<file path="config.mk">
export PLATFORM = ihp-sg13g2
export DESIGN_NAME = led_demux_sequencer
export DESIGN_NICKNAME = d
export VERILOG_FILES = /design/src/rtl/led_demux_sequencer.sv
export SDC_FILE = /design/constraint.sdc
export NUM_CORES = 1
export LEC_CHECK = 0
export BUFFER_PORTS_ARGS = -buffer_cell sg13g2_buf_2
export CAP_MARGIN = 20
export CORE_MARGIN = 18
export CORE_UTILIZATION = 40
export DETAILED_ROUTE_END_ITERATION = 12
export HOLD_SLACK_MARGIN = 0.15
export PLACE_DENSITY = 0.62
export SYNTH_ARGS = -nofsm -noshare
export SYNTH_HDL_FRONTEND = slang
export SYNTH_SLANG_ARGS = --single-unit
</file>
<file path="constraint.sdc">
create_clock -name i_Clk -period 1.7 [get_ports i_Clk]
set_input_delay 0 -clock i_Clk [delete_from_list [all_inputs] [get_ports i_Clk]]
set_output_delay 0 -clock i_Clk [all_outputs]
set_load 0.02 [all_outputs]
</file>
<file path="src/rtl/led_demux_sequencer.sv">
// LED demux sequencer: debounced mode/step buttons drive a 4-way demux select and data bit.
// Latency: outputs registered; tick/release responses appear at the edge they are sampled.
// Backpressure: none; events landing together resolve by priority and the losers are dropped.
module led_demux_sequencer #(
    parameter int DEBOUNCE_LIMIT = 250000
) (
    input  logic       i_Clk,
    input  logic       i_Rst_L,
    input  logic       i_Tick,
    input  logic       i_Switch_1,
    input  logic       i_Switch_2,
    output logic [1:0] o_Sel,
    output logic       o_Data,
    output logic [1:0] o_Mode,
    output logic       o_Paused
);

    localparam int CW = $clog2(DEBOUNCE_LIMIT);
    localparam logic [CW-1:0] CNT_LAST = CW'(DEBOUNCE_LIMIT - 1);

    typedef enum logic [1:0] {
        MANUAL    = 2'b00,
        SCAN_UP   = 2'b01,
        SCAN_DOWN = 2'b10,
        BAD       = 2'b11
    } mode_t;

    logic [1:0]         w_raw;
    logic [1:0]         r_db;
    logic [1:0]         r_db_q;
    logic [1:0][CW-1:0] r_cnt;
    logic [1:0]         w_rel;

    mode_t      r_mode;
    mode_t      w_mode_nxt;
    logic       w_enter;
    logic [1:0] r_sel;
    logic       r_data;
    logic       r_paused;
    logic [1:0] w_sel_nxt;
    logic       w_data_nxt;
    logic       w_paused_nxt;

    assign w_raw = {i_Switch_2, i_Switch_1};

    // Counter only runs while raw disagrees with the accepted level.
    always_ff @(posedge i_Clk or negedge i_Rst_L) begin
        if (!i_Rst_L) begin
            r_db   <= '0;
            r_db_q <= '0;
            r_cnt  <= '0;
        end else begin
            r_db_q <= r_db;
            for (int i = 0; i < 2; i++) begin
                if (w_raw[i] == r_db[i]) begin
                    r_cnt[i] <= '0;
                end else if (r_cnt[i] == CNT_LAST) begin
                    r_db[i]  <= w_raw[i];
                    r_cnt[i] <= '0;
                end else begin
                    r_cnt[i] <= r_cnt[i] + 1'b1;
                end
            end
        end
    end

    assign w_rel = r_db_q & ~r_db;

    always_ff @(posedge i_Clk or negedge i_Rst_L) begin
        if (!i_Rst_L) begin
            r_mode <= MANUAL;
        end else begin
            r_mode <= w_mode_nxt;
        end
    end

    always_comb begin
        w_mode_nxt = r_mode;
        case (r_mode)
            MANUAL:    if (w_rel[0]) w_mode_nxt = SCAN_UP;
            SCAN_UP:   if (w_rel[0]) w_mode_nxt = SCAN_DOWN;
            SCAN_DOWN: if (w_rel[0]) w_mode_nxt = MANUAL;
            default:   w_mode_nxt = MANUAL;
        endcase
    end

    // Any mode change (including recovery from 11) reloads the entry values.
    assign w_enter = (w_mode_nxt != r_mode);

    always_comb begin
        w_sel_nxt    = r_sel;
        w_data_nxt   = r_data;
        w_paused_nxt = r_paused;
        if (w_enter) begin
            w_sel_nxt    = 2'b00;
            w_paused_nxt = 1'b0;
            w_data_nxt   = (w_mode_nxt != MANUAL);
        end else if (w_rel[1]) begin
            if (r_mode == MANUAL) begin
                w_sel_nxt = r_sel + 2'd1;
            end else begin
                w_paused_nxt = ~r_paused;
            end
        end else if (i_Tick) begin
            case (r_mode)
                MANUAL:    w_data_nxt = ~r_data;
                SCAN_UP:   if (!r_paused) w_sel_nxt = r_sel + 2'd1;
                SCAN_DOWN: if (!r_paused) w_sel_nxt = r_sel - 2'd1;
                default:   w_sel_nxt = r_sel;
            endcase
        end
    end

    always_ff @(posedge i_Clk or negedge i_Rst_L) begin
        if (!i_Rst_L) begin
            r_sel    <= 2'b00;
            r_data   <= 1'b0;
            r_paused <= 1'b0;
        end else begin
            r_sel    <= w_sel_nxt;
            r_data   <= w_data_nxt;
            r_paused <= w_paused_nxt;
        end
    end

    assign o_Sel    = r_sel;
    assign o_Data   = r_data;
    assign o_Mode   = r_mode;
    assign o_Paused = r_paused;

endmodule

</file>
# Word-level counts from Yosys, hierarchy flattened
# Cells that the tools add are included.
[totals]
ff_bits = 46
word_cells = 65
[op_classes]
n_addsub = 4
n_bitwise = 6
n_reduce_logical = 12
n_eq_ne = 12
n_mux = 22
[ops]
columns = ["cell", "count"]
rows = [
  ["2-to-1 mux 18 bit", 4],
  ["adder 18 x 1 -> 18 bit (second input constant)", 2],
  ["== test 18 bit (second input constant)", 2],
  ["2-to-1 mux 2 bit", 9],
  ["inequality test 4 bit (second input constant)", 2],
  ["nonzero test 2 bit", 4],
  ["2-to-1 mux 1 bit", 7],
  ["one-hot mux 2 bit (3 select lines)", 1],
  ["AND reduction 2 bit", 3],
  ["AND reduction 5 bit", 1],
  ["NOT 1 bit", 4],
  ["one-hot mux 2 bit (2 select lines)", 1],
  ["nonzero test 4 bit", 1],
  ["inequality test 3 x 1 -> 1 bit (second input constant)", 1],
  ["AND reduction 3 bit", 1],
  ["nonzero test 3 bit", 1],
  ["adder 2 x 1 -> 2 bit (second input constant)", 1],
  ["bitwise AND 2 bit", 1],
  ["== test 1 bit", 2],
  ["== test 2 x 1 -> 1 bit (second input constant)", 1],
  ["== test 2 bit (second input constant)", 1],
  ["logical NOT 2 bit", 1],
  ["inequality test 2 x 1 -> 1 bit (second input constant)", 1],
  ["inequality test 2 bit", 1],
  ["3 further kinds", 3],
]

# Longest topological paths before layout
# Gate-level depths: netlist (run 1).
[logic_depth]
ltp_word = 7
mapped_depth = 5

# Least setup slack after synthesis (run 1)
# No wires, ideal clock.
[synth_path]
path_type = "reg-to-reg"
startpoint = "register r_cnt[8] in the netlist's numbering"
endpoint = "register r_cnt[17] in the netlist's numbering"
required_time_ns = 1.559
arrival_time_ns = 0.951
path_stages_with_launch = 5
period_less_slack_ns = 1.092
setup_slack_ns = 0.608
cell_sequence = "dfrbpq_1 > nand4_1 > nor3_1 > mux2_1 > nor4_1"
[synth_between]
elab_chain_len = 3
[synth_lines]
columns = ["item", "line_no", "text"]
rows = [
  ["start: declaration", "31", "logic [1:0][CW-1:0] r_cnt;"],
  ["start signal: indexed assignment", "61", "r_cnt[i] <= r_cnt[i] + 1'b1;"],
  ["adder 18 x 1 -> 18 bit / == test 18 bit (equally long branches)", "61, 57", ""],
  ["2-to-1 mux 18 bit (*)", "57", "end else if (r_cnt[i] == CNT_LAST) begin"],
  ["2-to-1 mux 18 bit (*)", "55", "if (w_raw[i] == r_db[i]) begin"],
]
# Every way passes the cells marked *; elsewhere a longest branch is shown, timed or not.
# A chain may end at the register's enable or synchronous reset.

# Worst setup path in the final report (run 1)
[layout_path]
startpoint = "register r_cnt[0] in the netlist's numbering"
endpoint = "register r_cnt[16] in the netlist's numbering"
# Same word-level chain as after synthesis.

==> out/metrics.csv, run 1 <==
metric,value,unit
cts_resized,0,
cts_max_path_buffers,2,
grt_pass1_wl,9930,um
grt_max_degree,9,
worstMarginPinSlew,377,ps
nNetsFinal,282,
setup_violations,0,
postSynthAreaPerCell,17.6,um^2
synthToLayoutAreaGrowth,7.72,%
cts.sinks,46,
initial_core_util,0.408,
grt_pass1_vias,1789,
routed_wl,5950,um
cap_violations,0,
die_width,140,um
gp_congestion,0.443,
vias,1758,
overflow,0,
antennaDiodeCount,0,
drc,0,
status,finished clean,
crit_required,1790,ps
ys_types,27,
cts_buffers,9,
fill_cells,633,
critPathKind,reg2reg,
peakVddDrop,0.00337,V
dpl.cell_count,262,
syn_nets,250,
syn_area,4300,um^2
cts-root-buf,buf_4,
p_leak,385,nW
first_pass_iters,4,
fin_crit_sh,0.718,
fmax,819,MHz
grt_use_total,0.0452,
drive_gt1_frac,0.0830,
clock_skew,4.82,ps
antenna_found_initial,0,
vias_per_cell,6.35,
cts_tree,done,
crit_path_start_kind,register,
dr_wl_metal4,225,um
drt_first_iter_violations,160,
synth-main-ff-cell,dfrbpq_1,
dr_wl_metal3,2680,um
tns,0,ps
hold_viol,0,
die_y,140,um
coreArea,10500,um^2
rsz0062_at_grt,no,
tap_cells,0,
synth_seq_area_share,0.524,
drv_slew,0,
cp.arrival,1310,ps
io-pin-count,11,
powerDensity,425,nW/um^2
wl_per_cell,21.5,um
layout.cells.non_filler,277,
insertion_delay,230,ps
port_buffers,10,
die-area,19500,um^2
num_rows,27,
hpwl,4490,um
max_slew_margin,0.850,
synth-warning-count,1,
metal2_length,3050,um
drv_fanout,0,
fin_crit,1220,ps
h-tree-depth,3,
postCtsSetupBuffers,0,
antenna_left,0,
endpoint_kind,register,
synthCells,245,
hp-class,reg2reg,
path_max_fanout,8,
synth-seq-cells,46,
path_clk_slew,50,ps
-- layer usage --
metal / vias to the layer above / track usage / part of all wire
Metal1: 949 / - / -
Metal5: - / 0 / 0
Metal3: 31 / 0.0691 / 0.45
Metal4: 0 / 0.00121 / 0.038
Metal2: 778 / 0.117 / 0.51
-- through the flow --
step / setup slack (ps) / total power [mW] / area (um^2) / util / hold WS [ps]
after floorplan: 608 / 1.52 / 4300 / - / 97.0
after global placement: 531 / 1.55 / 4430 / 0.420 / 203
after detailed placement: 500 / 1.55 / 4430 / 0.420 / 209
after CTS: 487 / 1.99 / 4630 / 0.440 / 252
after global routing: 367 / 2.04 / 4630 / 0.440 / 267
final: 479 / 1.97 / 4630 / 0.440 / 250
-- critical path, cell delays in order (launching register included) --
cell and delay [ps]:
dfrbpq_1 230, nand4_1 110, buf_1 140, buf_1 170
nor4_2 210, nor2_1 80, nor4_2 140
-- where the power goes --
group	switching (mW)	internal [mW]	total, mW
sequential	0.0100	1.47	1.48
clock	0.231	0.198	0.429
combinational	0.0338	0.0230	0.0569
-- flip-flops by register name (all words and copies together), names as in the netlist --
register / cells
r_cnt: 36
o_Mode: 2
o_Sel: 2
r_db: 2
r_db_q: 2
o_Data: 1
o_Paused: 1
-- layout by cell type, fill, tap and decap left out, drive strengths merged --
master and instances:
buf 35, nand2 8, or3 2, and4 4, a21oi 9, nor4 14
nor2 34, a21o 1, or2 2, nor2b 9, and3 2, and2 1
dlygate4sd3 4, dfrbpq 46, nand3b 5, nand4 8, o21ai 8, nand3 12
xor2 6, mux2 4, xnor2 26, nand2b 4, inv 14, nor3 17
or4 2
-- kinds of logic after synthesis --
group | synth area share
buffers and inverters | 0.0342
AO/OA/AOI/OAI | 0.0388
XOR/XNOR | 0.108
flip-flops | 0.524
AND/OR/NAND/NOR | 0.278
multiplexers | 0.0169
-- worst paths after layout --
path | startpoint | to | slack, ps | depth (start not counted)
setup reg to reg | r_cnt[0] | r_cnt[16] | 480 | 6
hold reg to reg | r_db[0] | r_db_q[0] | 250 | 0
max in group asynchronous | i_Rst_L | r_cnt[33] | 790 | 4
setup / recovery | r_cnt[0] | r_cnt[16] | 480 | 6
hold / removal | r_db[0] | r_db_q[0] | 250 | 0
min in group asynchronous | i_Rst_L | r_cnt[3] | 360 | 2
-- layout make-up --
class                           count  area [um^2]  share of cell area
Sequential cell                    46         2250               0.486
Clock buffer                        9          131              0.0282
Inverter                           12         65.3              0.0141
Clock inverter                      2         10.9             0.00235
Multi-Input combinational cell    178         1900               0.410
Timing Repair Buffer               30          272              0.0587
-- cells in the mapped netlist, types with 2 or more instances --
cell,instances,area share
nand2b_1,4,0.0084
nand3_1,12,0.025
mux2_1,4,0.017
xnor2_1,26,0.088
or3_1,2,0.0059
and3_1,2,0.0059
dfrbpq_1,46,0.52
nor2b_1,9,0.019
buf_1,6,0.010
nand3b_1,5,0.015
nor4_1,10,0.025
nor4_2,4,0.020
inv_1,12,0.015
a21oi_1,9,0.019
nor2_1,34,0.057
or4_1,2,0.0067
buf_4,2,0.0067
and4_1,4,0.013
or2_1,2,0.0042
nand2_1,8,0.013
nand4_1,8,0.020
xor2_1,6,0.020
o21ai_1,8,0.017
nor3_1,17,0.036
-- timing repair --
action | 4_1_cts | 5_1_grt
hold endpoints to repair | 12 | 0
endpoints found under the setup margin | 0 | 0
hold buffers | 4 | 0
Power figures use the tool's default switching activity.
==> run 2, diff against run 1 <==
clock period = 1.2 ns   (was 1.7 ns; I/O delays follow)
==> out/metrics.csv, run 2 (synthesized netlist as in run 1, its figures left out) <==
metric,value,unit,change
crit_chain,nand4_1 -> nor2_1 -> and4_1 -> buf_1 -> nor3_1,,
max_slew_margin,0.881,,+0.0309
port_buffers,10,,unchanged
cts_tree,done,,
first_pass_iters,4,,unchanged
path_clk_slew,50,ps,about the same
reg2regPathDepth,5,,-1
largest_register_ffs,36,,unchanged
dr_wl_metal4,54,um,-76%
hold_ws,242,ps,-8.31 ps
critPathKind,reg2reg,,
fill_cells,628,,-0.79%
cap_violations,0,,unchanged
dr_wl_metal3,2750,um,+2.5%
grt-busiest-layer,Metal2,,
fin_crit,1090,ps,-129 ps
coreArea,10500,um^2,unchanged
powerDensity,586,nW/um^2,+38%
drv_fanout,0,,unchanged
hp-start,r_db[0],,
grt_max_degree,9,,unchanged
gr-usage-metal3,0.0745,,+0.00542
cts-root-buf,buf_4,,
gp_congestion,0.443,,+0.11%
hp-class,reg2reg,,
die_width,140,um,unchanged
crit_path_start_kind,register,,
drive_gt1_frac,0.0925,,+0.00943
peakVddDrop,0.00433,V,+28%
hpwl,4540,um,+1.3%
endpoint_kind,register,,
tap_cells,0,,unchanged
drc,0,,unchanged
metal2_length,3250,um,+6.6%
routed_wl,6050,um,+1.6%
grtUsagemetal4,0,,-0.00121
cts.sinks,46,,unchanged
fmax,916,MHz,+12%
nNetsFinal,297,,+5.3%
cp.arrival,1200,ps,-110 ps
final_core_util,0.452,,+0.0121
fin_crit_sh,0.910,,+0.192
h-tree-depth,3,,unchanged
hold_viol,0,,unchanged
use_metal2,0.116,,-0.000723
reg2reg_slack,110,ps,-370 ps
die-area,19500,um^2,unchanged
die_y,140,um,unchanged
cts_max_path_buffers,2,,unchanged
hold_path_depth,0,,unchanged
tns,0,ps,unchanged
layout_commonest_cell,dfrbpq_1,,
rr_endpoint,r_cnt[14],,
critPathMaxStageDelay,280,ps,+50 ps
synthToLayoutAreaGrowth,10.7,%,
mostFrequentLayoutCells,"dfrbpq_1 (46), nor2_1 (34), buf_1 (27)",,
crit-reg2reg-launch,r_cnt[0],,
worstMarginPinSlew,299,ps,-77.5 ps
drt_first_iter_violations,128,,-20%
num_rows,27,,unchanged
rsz0062_at_grt,no,,
drv_slew,0,,unchanged
overflow,0,,unchanged
largest_register,r_cnt,,
grt_use_total,0.0463,,+0.00114
p_leak,378,nW,-1.9%
wl_per_cell,20.7,um,-3.6%
clock_skew,4.32,ps,-0.500 ps
cts_buffers,9,,unchanged
initial_core_util,0.408,,unchanged
vias,1802,,+2.5%
setup_violations,0,,unchanged
path_max_fanout,6,,-2
grt_pass1_wl,10300,um,+4.0%
grt_pass1_vias,1867,,+4.4%
status,finished clean,,
antennaDiodeCount,0,,unchanged
crit_required,1310,ps,-480 ps
insertion_delay,230,ps,about the same
io-pin-count,11,,unchanged
antenna_found_initial,0,,unchanged
vias_per_cell,6.17,,-2.8%
hold_end,r_db_q[0],,
antenna_left,0,,unchanged
crit_slowest_cell,and4_1,,
run 2: changes by cell type in the layout (fill, tap and decap cells not counted), sizes merged:
cell and change:
buf +15
run 2: area by class of cell:
class                      count  area [um^2]  area share
sequential                    46         2250       0.473
multi-input combinational    178         1900       0.399
timing repair buffer          45          399      0.0838
clock buffer                   9          131      0.0274
inverter                      12         65.3      0.0137
clock inverter                 2         10.9     0.00229
run 2: worst max path at each step:
stage / start / endpoint / slack [ps] / cells past startpoint
6_report: r_cnt[0] / r_cnt[14] / 110 / 5
5_1_grt: r_cnt[23] / r_cnt[28] / 3 / 5
4_1_cts: r_cnt[18] / r_cnt[28] / 20 / 5
3_5_place_dp: r_cnt[18] / r_cnt[28] / 40 / 5
3_3_place_gp: r_cnt[18] / r_cnt[28] / 100 / 5
2_1_floorplan: r_cnt[8] / r_cnt[17] / 110 / 4
run 2: metrics by stage:
step / power [mW] / cell area [um^2] / std cells / setup WS [ps]
after CTS: 2.82 / 4720 / 288 / 24.5
after floorplan: 2.16 / 4300 / 245 / 108
after global routing: 2.89 / 4760 / 292 / 3.35
final: 2.79 / 4760 / 292 / 108
after global placement: 2.21 / 4510 / 273 / 96.1
after detailed placement: 2.21 / 4510 / 273 / 35.8
run 2: critical path: cells and delay by family (launching register included):
| family | cells | cell delay, ps |
|---|---|---|
| flops | 1 | 230 |
| simple gates | 4 | 600 |
| buf+inv | 1 | 140 |
run 2: timing repair:
item / 4_1_cts / 5_1_grt
hold endpoints to repair: 16 / 0
hold buffers: 4 / 0
setup buffers: 0 / 4
resized for setup: 0 / 2
setup endpoints to repair: 0 / 15
run 2: per-layer routing:
layer	vias up	share of wire
Metal1	981	-
Metal2	805	0.54
Metal3	16	0.45
Metal4	0	0.0089
Metal5	-	0
run 2: report_power, final:
part	internal (mW)	total (mW)	switching, mW
combinational	0.0357	0.0848	0.0491
clock	0.281	0.607	0.326
sequential	2.09	2.10	0.0139
